**src/rtl/adc_spi_input_capture_pkg.sv**
```systemverilog
`default_nettype none
// ============================================================================
// Module      : adc_spi_input_capture_pkg
// Description : Shared definitions for the AD7980 SPI capture block: word
//               width, FSM state encodings, idle pin levels and the threshold
//               compare helper.
// Revision    : 1.0 - initial release
// ============================================================================
package adc_spi_input_capture_pkg;

    localparam int c_ADC_BITS = 16;

    // FSM state encodings
    localparam logic [1:0] c_ST_IDLE  = 2'd0;
    localparam logic [1:0] c_ST_CONV  = 2'd1;
    localparam logic [1:0] c_ST_EN    = 2'd2;
    localparam logic [1:0] c_ST_SHIFT = 2'd3;

    // Pin levels while no frame is running
    localparam logic c_CNV_IDLE  = 1'b0;
    localparam logic c_SCLK_IDLE = 1'b0;

    // Unsigned offset-binary compare; equality is a hit for both polarities.
    function automatic logic thresh_hit(
        input logic [c_ADC_BITS-1:0] word,
        input logic [c_ADC_BITS-1:0] thrsh,
        input logic                  pol_ge
    );
        return pol_ge ? (word >= thrsh) : (word <= thrsh);
    endfunction

endpackage
`default_nettype wire

```
**src/rtl/adc_spi_input_capture_sclk_phase_gen.sv**
```systemverilog
`default_nettype none
// ============================================================================
// Module      : adc_spi_input_capture_sclk_phase_gen
// Description : SCLK generator for the AD7980 reader. While i_run is high it
//               produces SCLK low for SCLK_HALF cycles then high for
//               SCLK_HALF cycles, repeating, and flags the last high cycle of
//               each period as the data capture point.
// Ports       : clk       - clock
//               rst       - synchronous active-high reset
//               i_run     - high while the owning FSM is shifting
//               o_sclk    - registered SCLK level
//               o_capture - last SCLK-high cycle of the current bit
// Revision    : 1.0 - initial release
// ============================================================================
module adc_spi_input_capture_sclk_phase_gen
    import adc_spi_input_capture_pkg::*;
#(
    parameter int SCLK_HALF = 2
) (
    input  logic clk,
    input  logic rst,
    input  logic i_run,
    output logic o_sclk,
    output logic o_capture
);

    localparam int c_PHASE_W = (SCLK_HALF > 1) ? $clog2(SCLK_HALF) : 1;
    localparam logic [c_PHASE_W-1:0] c_PHASE_LAST = c_PHASE_W'(SCLK_HALF - 1);

    logic [c_PHASE_W-1:0] r_phase;
    logic                 r_sclk;
    logic                 w_half_end;

    assign w_half_end = (r_phase == c_PHASE_LAST);

    // Holding the counter cleared while not running means every SHIFT entry
    // starts with a full SCLK-low half period.
    always_ff @(posedge clk) begin
        if (rst || !i_run) begin
            r_phase <= '0;
            r_sclk  <= c_SCLK_IDLE;
        end else if (w_half_end) begin
            r_phase <= '0;
            r_sclk  <= ~r_sclk;
        end else begin
            r_phase <= r_phase + c_PHASE_W'(1);
        end
    end

    assign o_sclk    = r_sclk;
    assign o_capture = i_run && r_sclk && w_half_end;

endmodule
`default_nettype wire

```
**src/rtl/adc_spi_input_capture.sv**
```systemverilog
`default_nettype none
// ============================================================================
// Module      : adc_spi_input_capture
// Description : SPI reader for one AD7980 16-bit ADC (CS mode, 3-wire). On a
//               start strobe it raises CNV for CONV_CYCLES cycles, waits one
//               cycle for SDO enable, clocks 16 bits in MSB first and presents
//               the unsigned offset-binary word with a one-cycle valid pulse
//               and a registered threshold flag.
// Ports       : dataclk       - clock, all logic on posedge
//               reset         - synchronous active-high reset
//               ADC_en        - gates new start requests
//               start         - one-cycle convert-and-read request
//               ADC_CNV       - convert / chip select to the ADC
//               ADC_SCLK      - serial clock to the ADC
//               ADC_DATA      - SDO from the ADC
//               sample        - last captured word
//               sample_valid  - one-cycle pulse when sample updates
//               busy          - frame in progress
//               overrun       - one-cycle pulse after a dropped start
//               ADC_thrsh     - threshold word
//               ADC_thrsh_pol - 1: flag on >=, 0: flag on <=
//               ADC_thrsh_out - registered threshold flag
// Revision    : 1.0 - initial release
// ============================================================================
module adc_spi_input_capture
    import adc_spi_input_capture_pkg::*;
#(
    parameter int CONV_CYCLES = 60,
    parameter int SCLK_HALF   = 2
) (
    input  logic                  dataclk,
    input  logic                  reset,
    input  logic                  ADC_en,
    input  logic                  start,
    output logic                  ADC_CNV,
    output logic                  ADC_SCLK,
    input  logic                  ADC_DATA,
    output logic [c_ADC_BITS-1:0] sample,
    output logic                  sample_valid,
    output logic                  busy,
    output logic                  overrun,
    input  logic [c_ADC_BITS-1:0] ADC_thrsh,
    input  logic                  ADC_thrsh_pol,
    output logic                  ADC_thrsh_out
);

    localparam int c_CONV_W = $clog2(CONV_CYCLES + 1);
    localparam logic [c_CONV_W-1:0] c_CONV_LOAD = c_CONV_W'(CONV_CYCLES);
    localparam logic [c_CONV_W-1:0] c_CONV_ONE  = c_CONV_W'(1);

    logic [1:0]            r_state;
    logic [1:0]            w_state_nxt;
    logic                  r_adc_data_q;
    logic [c_CONV_W-1:0]   r_conv_cnt;
    logic [3:0]            r_bit_idx;
    logic [c_ADC_BITS-2:0] r_shift;
    logic                  r_cnv;
    logic                  r_busy;
    logic                  r_overrun;
    logic [c_ADC_BITS-1:0] r_sample;
    logic                  r_sample_valid;
    logic                  r_thrsh_out;

    logic                  w_run;
    logic                  w_sclk;
    logic                  w_capture;
    logic                  w_accept;
    logic                  w_done;
    logic [c_ADC_BITS-1:0] w_word;

    assign w_run    = (r_state == c_ST_SHIFT);
    assign w_accept = start && ADC_en && (r_state == c_ST_IDLE);
    assign w_done   = w_run && w_capture && (r_bit_idx == 4'd0);
    assign w_word   = {r_shift, r_adc_data_q};

    adc_spi_input_capture_sclk_phase_gen #(
        .SCLK_HALF (SCLK_HALF)
    ) u_sclk_phase_gen (
        .clk       (dataclk),
        .rst       (reset),
        .i_run     (w_run),
        .o_sclk    (w_sclk),
        .o_capture (w_capture)
    );

    always_comb begin
        w_state_nxt = r_state;
        case (r_state)
            c_ST_IDLE:  if (w_accept) w_state_nxt = c_ST_CONV;
            c_ST_CONV:  if (r_conv_cnt == c_CONV_ONE) w_state_nxt = c_ST_EN;
            c_ST_EN:    w_state_nxt = c_ST_SHIFT;
            c_ST_SHIFT: if (w_done) w_state_nxt = c_ST_IDLE;
            default:    w_state_nxt = c_ST_IDLE;
        endcase
    end

    always_ff @(posedge dataclk) begin
        if (reset) begin
            r_state        <= c_ST_IDLE;
            r_adc_data_q   <= 1'b0;
            r_conv_cnt     <= '0;
            r_bit_idx      <= 4'd0;
            r_shift        <= '0;
            r_cnv          <= c_CNV_IDLE;
            r_busy         <= 1'b0;
            r_overrun      <= 1'b0;
            r_sample       <= '0;
            r_sample_valid <= 1'b0;
            r_thrsh_out    <= 1'b0;
        end else begin
            r_adc_data_q <= ADC_DATA;
            r_state      <= w_state_nxt;
            // Pin/status registers follow the next state so they line up
            // exactly with the state register.
            r_cnv        <= (w_state_nxt == c_ST_CONV);
            r_busy       <= (w_state_nxt != c_ST_IDLE);
            r_overrun    <= start && ADC_en && (r_state != c_ST_IDLE);

            if (w_accept) begin
                r_conv_cnt <= c_CONV_LOAD;
            end else if (r_state == c_ST_CONV) begin
                r_conv_cnt <= r_conv_cnt - c_CONV_ONE;
            end

            if (r_state == c_ST_EN) begin
                r_bit_idx <= 4'd15;
            end else if (w_run && w_capture && (r_bit_idx != 4'd0)) begin
                r_bit_idx <= r_bit_idx - 4'd1;
            end

            if (w_run && w_capture) begin
                r_shift <= w_word[c_ADC_BITS-2:0];
            end

            r_sample_valid <= w_done;
            if (w_done) begin
                r_sample    <= w_word;
                r_thrsh_out <= thresh_hit(w_word, ADC_thrsh, ADC_thrsh_pol);
            end
        end
    end

    assign ADC_CNV       = r_cnv;
    assign ADC_SCLK      = w_sclk;
    assign sample        = r_sample;
    assign sample_valid  = r_sample_valid;
    assign busy          = r_busy;
    assign overrun       = r_overrun;
    assign ADC_thrsh_out = r_thrsh_out;

endmodule
`default_nettype wire

```
**config.mk**
```make
export PLATFORM = asap7
export DESIGN_NAME = adc_spi_input_capture
export DESIGN_NICKNAME = d
export VERILOG_FILES = /design/src/rtl/adc_spi_input_capture_pkg.sv /design/src/rtl/adc_spi_input_capture_sclk_phase_gen.sv /design/src/rtl/adc_spi_input_capture.sv
export SDC_FILE = /design/constraint.sdc
export NUM_CORES = 1
export LEC_CHECK = 0
export BUFFER_PORTS_ARGS = -buffer_cell BUFx2_ASAP7_75t_R
export CORE_MARGIN = 2
export CORE_UTILIZATION = 46
export CORNER = BC
export CTS_BUF_LIST = BUFx2_ASAP7_75t_R
export CTS_CLUSTER_SIZE = 8
export DETAILED_ROUTE_END_ITERATION = 6
export HOLD_SLACK_MARGIN = 15.0
export PLACE_DENSITY = 0.68
export SYNTH_ARGS = -nofsm -noshare
export SYNTH_HDL_FRONTEND = slang
export SYNTH_SLANG_ARGS = --single-unit
```
**constraint.sdc**
```tcl
# times in ps, capacitances in fF
create_clock -name dataclk -period 540 [get_ports dataclk]
set_input_delay 81 -clock dataclk [delete_from_list [all_inputs] [get_ports dataclk]]
set_output_delay 81 -clock dataclk [all_outputs]
set_load 3 [all_outputs]
```
-- Yosys cells after proc, flatten, opt, wreduce, memory -nomap -nowiden
Index checks and enable logic that the tools add are counted.
- register bits: 51
- input port bits: 22
- output and inout bits: 22
- word-level logic and storage cells: 53
- add/sub/neg operators: 3
- order comparisons: 2
- equal/unequal tests: 5
- muxes and demuxes: 9
- bitwise logic cells: 1
- reduce and logical (&&, ||, !) cells: 19
- operator list (kind ; number):
    16-bit >= comparator ; 1
    16-bit <= comparator ; 1
    6-bit two-way mux ; 2
    1-bit logical AND ; 8
    4-bit two-way mux ; 2
    2-bit one-hot mux with 4 select lines ; 1
    2-bit nonzero test ; 4
    6-bit by 1-bit equality test with 1-bit output, second input constant ; 1
    2-bit two-way mux ; 3
    6-bit by 1-bit subtractor with 6-bit output, second input constant ; 1
    2-bit by 1-bit equality test with 1-bit output, second input constant ; 2
    2-bit equality test, second input constant ; 2
    4-bit logical NOT ; 1
    4-bit nonzero test ; 1
    2-bit OR reduction ; 2
    4-bit by 1-bit subtractor with 4-bit output, second input constant ; 1
    2-bit logical NOT ; 1
    1-bit adder, second input constant ; 1
    1-bit logical NOT ; 1
    1-bit logical OR ; 1
    1-bit two-way mux ; 1
    1-bit inverter ; 1

-- Depth between registers and ports, before layout
Gate-level depths: netlist (run 1).
- word-level depth: 8
- mapped depth: 7
- depth with buffers taken out: 6

-- Hierarchy
From an unflattened synthesis (run 1), not the netlist that was laid out.
- cells, all modules: 276
- area, all modules: 36.392 um2
- modules (own cells, without submodules) (module ; instances ; cells each ; area each (um2) ; seq. area each (um2)):
    adc_spi_input_capture ; 1 ; 267 ; 35.211 ; 14.288
    adc_spi_input_capture_sclk_phase_gen ; 1 ; 9 ; 1.181 ; 0.583

-- Worst setup path before layout (run 1)
No wires, ideal clock.
- kind: input to register
- start point: input port ADC_thrsh[12]
- end point: register r_thrsh_out (netlist: ADC_thrsh_out)
- setup time: 14.5 ps
- data arrival time: 201.6 ps
- required time: 525.5 ps
- setup slack: 323.9 ps
- stages on the path: 6
- cells stage by stage: XNOR2x2 -> OR5x1 -> OR3x1 -> AO21x1 -> AND4x1 -> AOI211x1
- longest elaborated chain between the ends: 2
- elaborated cells on any way between the ends: 3
- classes of those cells: order compare (2); mux (1)
- ends and longest elaborated chain (element ; RTL line ; RTL):
    from (decl) ; adc_spi_input_capture.sv:42 ; input logic [c_ADC_BITS-1:0] ADC_thrsh,
    16-bit <= comparator / 16-bit >= comparator (equally long branches) ; adc_spi_input_capture_pkg.sv:29 ; return pol_ge ? (word >= thrsh) : (word <= thrsh);
    1-bit two-way mux (*) ; adc_spi_input_capture_pkg.sv:29 ;
    to (signal assigned) ; adc_spi_input_capture.sv:138 ; r_thrsh_out <= thresh_hit(w_word, ADC_thrsh, ADC_thrsh_pol);
    to (decl) ; adc_spi_input_capture.sv:62 ; logic r_thrsh_out;
Every way passes the cells marked *; elsewhere a longest branch is shown, timed or not.
A chain may end at the register's enable or synchronous reset.

-- Worst setup path after layout (run 1)
- start point: register r_state[1]
- end point: register r_sample[5] (netlist: sample[5])
- longest elaborated chain between the ends: 5
- ends and longest elaborated chain (element ; RTL line ; RTL):
    from (decl) ; adc_spi_input_capture.sv:51 ; logic [1:0] r_state;
    from (signal assigned) ; adc_spi_input_capture.sv:99 ; r_state <= c_ST_IDLE;
    from (signal assigned) ; adc_spi_input_capture.sv:112 ; r_state <= w_state_nxt;
    2-bit equality test (*) ; adc_spi_input_capture.sv:71 ; assign w_run = (r_state == c_ST_SHIFT);
    1-bit logical AND (2 in a row) ; adc_spi_input_capture_sclk_phase_gen.sv:51 ; assign o_capture = i_run && r_sclk && w_half_end;
    1-bit logical AND (*) (2 in a row) ; adc_spi_input_capture.sv:73 ; assign w_done = w_run && w_capture && (r_bit_idx == 4'd0);
    to (signal assigned) ; adc_spi_input_capture.sv:137 ; r_sample <= w_word;
    to (decl) ; adc_spi_input_capture.sv:60 ; logic [c_ADC_BITS-1:0] r_sample;
Marks and branches as above.

==> results.yml, run 1 <==
detailed_routing:
  dr.pass1.iters: 3
  route.detailed.drc: 0
  drt_iter0_markers: 80
  routed_via_density: 6.03
  routedWlPerCell_um: 1.60
  totalWireLength_um: 615
  vias: 2320
  ant_nets: 0
global_route:
  grt_pass1_wl_um: 1010
  globalRouteOverflowTotal: 0
  grt_usage_pct: 4.64
  grt_pass1_vias: 2167
  grt_start_max_net_pins: 41
die:
  die_h_um: 12.9
  die_x_um: 12.9
  fp.dieArea_um2: 166
  core_area_um2: 76.0
  start_util_pct: 47.9
  io_pins: 44
  rows: 32
run:
  max-cap-violations: 0
finish:
  drive_gt1_share_pct: 42.7
  synthToLayoutAreaGrowth_pct: 11.8
  diodes: 0
  nets: 342
synth:
  synth.avg_cell_area_um2: 0.129
  syn-cell-area_um2: 36.5
  post-synth-top-count-cell: "DFFHQNx1"
  async_reset_ff_share_pct: 0
  netlist_instances: 282
  ys_ff_latch: 51
  synth_top_area_share_pct: 40.8
  yosysWarnings: 1
  synth_area_leaders: "DFFHQNx1 41%, OA211x2 12%, NAND2x1 8.9%, XNOR2x2 7.9%, INVx1 5.9%"
  synth.distinct_cells: 27
  syn_nets: 304
  yosys_most_used_dff: "DFFHQNx1"
  synth_common_cells: "51 x DFFHQNx1, 49 x INVx1, 37 x NAND2x1"
  yosys.area.top_type: "DFFHQNx1"
  ys_seq_area_share_pct: 40.8
clock_network:
  cts_made_buffers: 5
  ctsResizeCount: 0
  clk_pin_slew_worst_paths_ps: 32
  clkLatencyLatePin_ps: 41
  cts_max_path_buffers: 2
  cts_setup_buffers: 0
  clockRootBuffer: "BUFx2"
  cts_hold_buf: 0
  cts_tree: "built"
  cts.sinks: 51
  cts_max_level: 2
worst_setup_path:
  crit_family: "simple AND/OR/NAND/NOR gates"
  r2r_end: "sample[5]"
  required_ps: 572
  cpPeakStageDelay_ps: 94
  r2r_setup_slack_ps: 262
  reg2reg_depth: 5
  critPathLaunchType: "flip-flop"
  rr_startpoint: "r_state[1]"
  cp_max_fo: 35
  worstPathArrival_ps: 310
  end_kind: "flip-flop"
  crit_slowest_cell: "OR3x1"
  crit_type: "flip-flop to flip-flop"
  crit_chain: "OR2x2 > OR3x2 > OR3x1 > NAND2x1 > OA211x2"
  critPathBufInv: 0
sta:
  slew_viol_final: 0
  finalSetupViolCount: 0
  relSlewSlack_pct: 34.1
  worstMarginPinSlew_ps: 211
  skew_ps: 4.07
  rsz0062_at_grt: "no"
  whs_ps: 47.4
  period_minus_slack_ps: 278
  max_freq_mhz: 3590
  hold_violations: 0
  fin_setup_tns_ps: 0
  period_share_pct: 51.6
worst_hold_path:
  min_to: "r_adc_data_q"
  hold_depth: 2
  min_from: "ADC_DATA"
  min_path_type: "primary input to flip-flop"
power_and_ir_drop:
  finalPower_mw: 0.238
  vdd_drop_max_v: 0.00176
  leakage_nw: 27.5
  power_density_nw_per_um2: 5840
placement:
  place.gp.congestion: 0.535
  portBuffers: 43
  dp_hpwl_um: 472
outcome:
  outcome: "finished, final reports clean"
==> cell type report <==
class                      instances  area [um^2]
fill                             430         35.3
multi-input combinational        170         18.2
inverter                          49         2.14
sequential                        51         14.9
timing repair buffer              43         3.13
clock inverter                     2        0.117
clock buffer                       6        0.437
tap                               64         1.87
==> worst max path at each step <==
stage / from / end / slack, ps / cells after the start
6_report: r_state[1] / sample[5] / 262 / 5
3_3_place_gp: r_state[1] / sample[5] / 270 / 4
4_1_cts: r_state[1] / sample[9] / 265 / 5
5_1_grt: r_state[1] / sample[14] / 251 / 5
3_5_place_dp: r_state[1] / sample[4] / 268 / 4
2_1_floorplan: ADC_thrsh[12] / ADC_thrsh_out / 324 / 6
==> worst register-to-register path: cells and delay by family, from the launching register on <==
kind | cells | stage delay [ps]
AO/OA/AOI/OAI | 1 | 23
flip-flops | 1 | 55
AND/OR/NAND/NOR | 4 | 191
==> logic make-up (layout without fill, tap and decap cells) <==
| group | count (synthesis) | count (layout) | share of synthesized area [%] |
|---|---|---|---|
| AOI/OAI and AO/OA | 58 | 58 | 18.1 |
| xor gates and xnor gates | 18 | 18 | 7.92 |
| adders and majority gates | 4 | 4 | 1.44 |
| buffers and inverters | 61 | 100 | 9.32 |
| DFF | 51 | 51 | 40.8 |
| and+or+nand+nor | 90 | 90 | 22.4 |
==> registers in the layout, summed over array words and instances, names as in the netlist <==
register / count
r_bit_idx: 4
ADC_thrsh_out: 1
ADC_CNV: 1
r_adc_data_q: 1
sample_valid: 1
sample: 16
overrun: 1
u_sclk_phase_gen.r_phase: 1
r_state: 2
u_sclk_phase_gen.o_sclk: 1
r_conv_cnt: 6
busy: 1
r_shift: 15
==> routing by layer <==
layer / wire length [um] / share of wire, % / track usage (%) / up-vias
M7: 0 / 0 / 0 / -
M6: 0 / 0 / 0 / 0
M5: 25 / 4.1 / 1.52 / 0
M4: 48 / 7.8 / 2.25 / 29
M3: 285 / 46 / 8.76 / 88
M2: 256 / 42 / 10.2 / 1199
M1: - / - / - / 1004
==> through the flow <==
| stage | worst slack [ps] | std cells | cell area, um^2 | util, % |
|---|---|---|---|---|
| 6_report | 262 | 385 | 40.8 | 53.6 |
| 3_5_place_dp | 268 | 377 | 40.2 | 52.9 |
| 2_1_floorplan | 324 | 282 | 36.5 | - |
| 3_3_place_gp | 270 | 377 | 40.2 | 52.9 |
| 5_1_grt | 251 | 385 | 40.8 | 53.6 |
| 4_1_cts | 265 | 385 | 40.8 | 53.6 |
==> placed cells by master (no fill, tap or decap) <==
cell type and count:
AND2x2 12, AND2x4 1, AND3x1 6, AND4x1 5, AO21x1 8, AO22x1 1
AOI211x1 1, AOI21x1 2, BUFx2 49, DFFHQNx1 51, INVx1 49, INVx2 2
MAJx2 4, NAND2x1 37, NOR2x1 9, OA211x2 36, OA21x2 6, OA22x2 3
OAI21x1 1, OR2x2 5, OR3x1 7, OR3x2 1, OR4x1 4, OR5x1 3
XNOR2x2 18
==> power breakdown <==
group          leakage, nW  switching, mW  internal, mW
registers             8.38        0.00305         0.146
logic                 18.7         0.0113        0.0169
clock network        0.326         0.0441        0.0163
Power figures use the tool's default switching activity.
==> run 2, diff against run 1 <==
clock period = 270 ps   (was 540 ps; I/O delays follow)
==> run 2 against run 1 <==
Effect of this change: cell count grew 2.3%; combinational power rose by 110%; worst setup slack got worse by 200 ps; final area increased by 2.1%; first-iteration DRC count shrank 29%; sequential power rose by 100%; sequential share of layout area shrank 0.75 points; total power grew 100%.
==> results.yml, run 2 (synthesis gave the netlist of run 1 again) <==
sta:
  period_minus_slack_ps: 210
  skew_ps: 4.07
  period_share_pct: 77.9
  whs_ps: 18.8
  rsz0062_at_grt: "no"
  setup_ws_ps: 59.6
  fin_setup_tns_ps: 0
  max_freq_mhz: 4750
  hold_violations: 0
  relSlewSlack_pct: 76.4
  slew_viol_final: 0
  worstMarginPinSlew_ps: 75.5
  finalSetupViolCount: 0
finish:
  largest_register_ffs: 16
  layout.cells.most_common_list: "54 x BUFx2, 51 x DFFHQNx1, 49 x INVx1"
  diodes: 0
  nets: 351
  multiInputGateArea_um2: 18.2
  synthToLayoutAreaGrowth_pct: 14.2
  drive_gt1_share_pct: 44.2
  layout_commonest_cell: "BUFx2"
  fill_cells: 398
  regArea_um2: 14.9
die:
  die_x_um: 12.9
  io_pins: 44
  core_area_um2: 76.0
  die_h_um: 12.9
  fp.dieArea_um2: 166
  rows: 32
  start_util_pct: 47.9
global_route:
  grt_pass1_wl_um: 997
  grt_usage_pct: 4.55
  grt_pass1_vias: 2133
  globalRouteOverflowTotal: 0
  grt_start_max_net_pins: 27
detailed_routing:
  dr.pass1.iters: 4
  vias: 2350
  route.detailed.drc: 0
  ant_nets: 0
  routedWlPerCell_um: 1.56
  totalWireLength_um: 614
  routed_via_density: 5.96
  drt_iter0_markers: 57
placement:
  dp_hpwl_um: 475
  pre_cts_slack_ps: 61.9
  place.gp.congestion: 0.549
  portBuffers: 43
worst_setup_path:
  required_ps: 303
  worstPathArrival_ps: 244
  end_kind: "flip-flop"
  endpoint: "sample[7]"
  cp_max_fo: 21
  critPathLaunchType: "flip-flop"
  crit_start: "r_state[1]"
  rr_startpoint: "r_state[1]"
  r2r_setup_slack_ps: 60
  reg2reg_depth: 6
  crit_type: "flip-flop to flip-flop"
  r2r_end: "sample[7]"
run:
  max-cap-violations: 0
outcome:
  outcome: "finished, final reports clean"
clock_network:
  cts_made_buffers: 5
  ctsResizeCount: 0
  clk_pin_slew_worst_paths_ps: 33
  cts_max_path_buffers: 2
  clockRootBuffer: "BUFx2"
  cts_max_level: 2
  cts_tree: "built"
  cts.sinks: 51
  clkLatencyLatePin_ps: 42
worst_hold_path:
  min_path_type: "primary input to flip-flop"
  hold_depth: 3
power_and_ir_drop:
  vdd_drop_max_v: 0.00291
  leakage_nw: 28.4
  power_density_nw_per_um2: 11600
==> run 2: cell types whose count changed in the layout (fill, tap and decap cells not counted) <==
| cell | delta |
|---|---|
| BUFx6f | +2 |
| BUFx2 | +5 |
| BUFx3 | +2 |
| INVx4 | +1 |
| INVx2 | -1 |
==> run 2: worst max-delay path, stage by stage (launching register included) <==
cell,delay [ps]
DFFHQNx1,55
OR2x2,26
OR3x2,33
OR3x1,25
BUFx3,29
NAND2x1,12
OA211x2,20
==> run 2: metal layers <==
layer  up-vias  track usage [%]  wire, um
M7           -                0         0
M6           0                0         0
M5           0             1.20        17
M4          29             2.58        52
M3          82             8.63       284
M2        1217             9.88       259
M1        1022                -         -
==> run 2: stage by stage <==
stage                     total power, mW  cell area [um^2]  util, %  cells
after floorplan                     0.353              36.5        -    282
after global placement              0.366              40.7     53.5    381
after detailed placement            0.367              40.7     53.5    381
after CTS                           0.486              41.5     54.5    392
after global routing                0.497              41.6     54.7    394
final                               0.483              41.6     54.7    394
==> run 2: repair_timing <==
| action | CTS | global route |
|---|---|---|
| setup buffers | 0 | 0 |
| hold endpoints to repair | 2 | 2 |
| hold buffers | 3 | 2 |
==> run 2: worst min-delay path by stage <==
stage / slack [ps] / endpoint / startpoint
floorplan: 40 / overrun / start
global placement: 48 / ADC_thrsh_out / ADC_thrsh_out
detailed placement: 47 / ADC_thrsh_out / ADC_thrsh_out
CTS: 16 / r_bit_idx[3] / reset
global route: 17 / overrun / ADC_en
finish: 19 / overrun / ADC_en
==> run 2: cell type report <==
| type | instances | area share (%) |
|---|---|---|
| multi-input combinational | 170 | 43.7 |
| sequential | 51 | 35.7 |
| clock inverter | 2 | 0.350 |
| tap | 64 | 4.48 |
| timing repair buffer | 52 | 9.53 |
| clock buffer | 6 | 1.05 |
| inverter | 49 | 5.15 |
==> run 2: power breakdown <==
part / internal, mW / switching [mW] / total (mW)
clock network: 0.0340 / 0.0917 / 0.126
logic: 0.0354 / 0.0232 / 0.0586
registers: 0.292 / 0.00601 / 0.298
total: 0.362 / 0.121 / 0.483
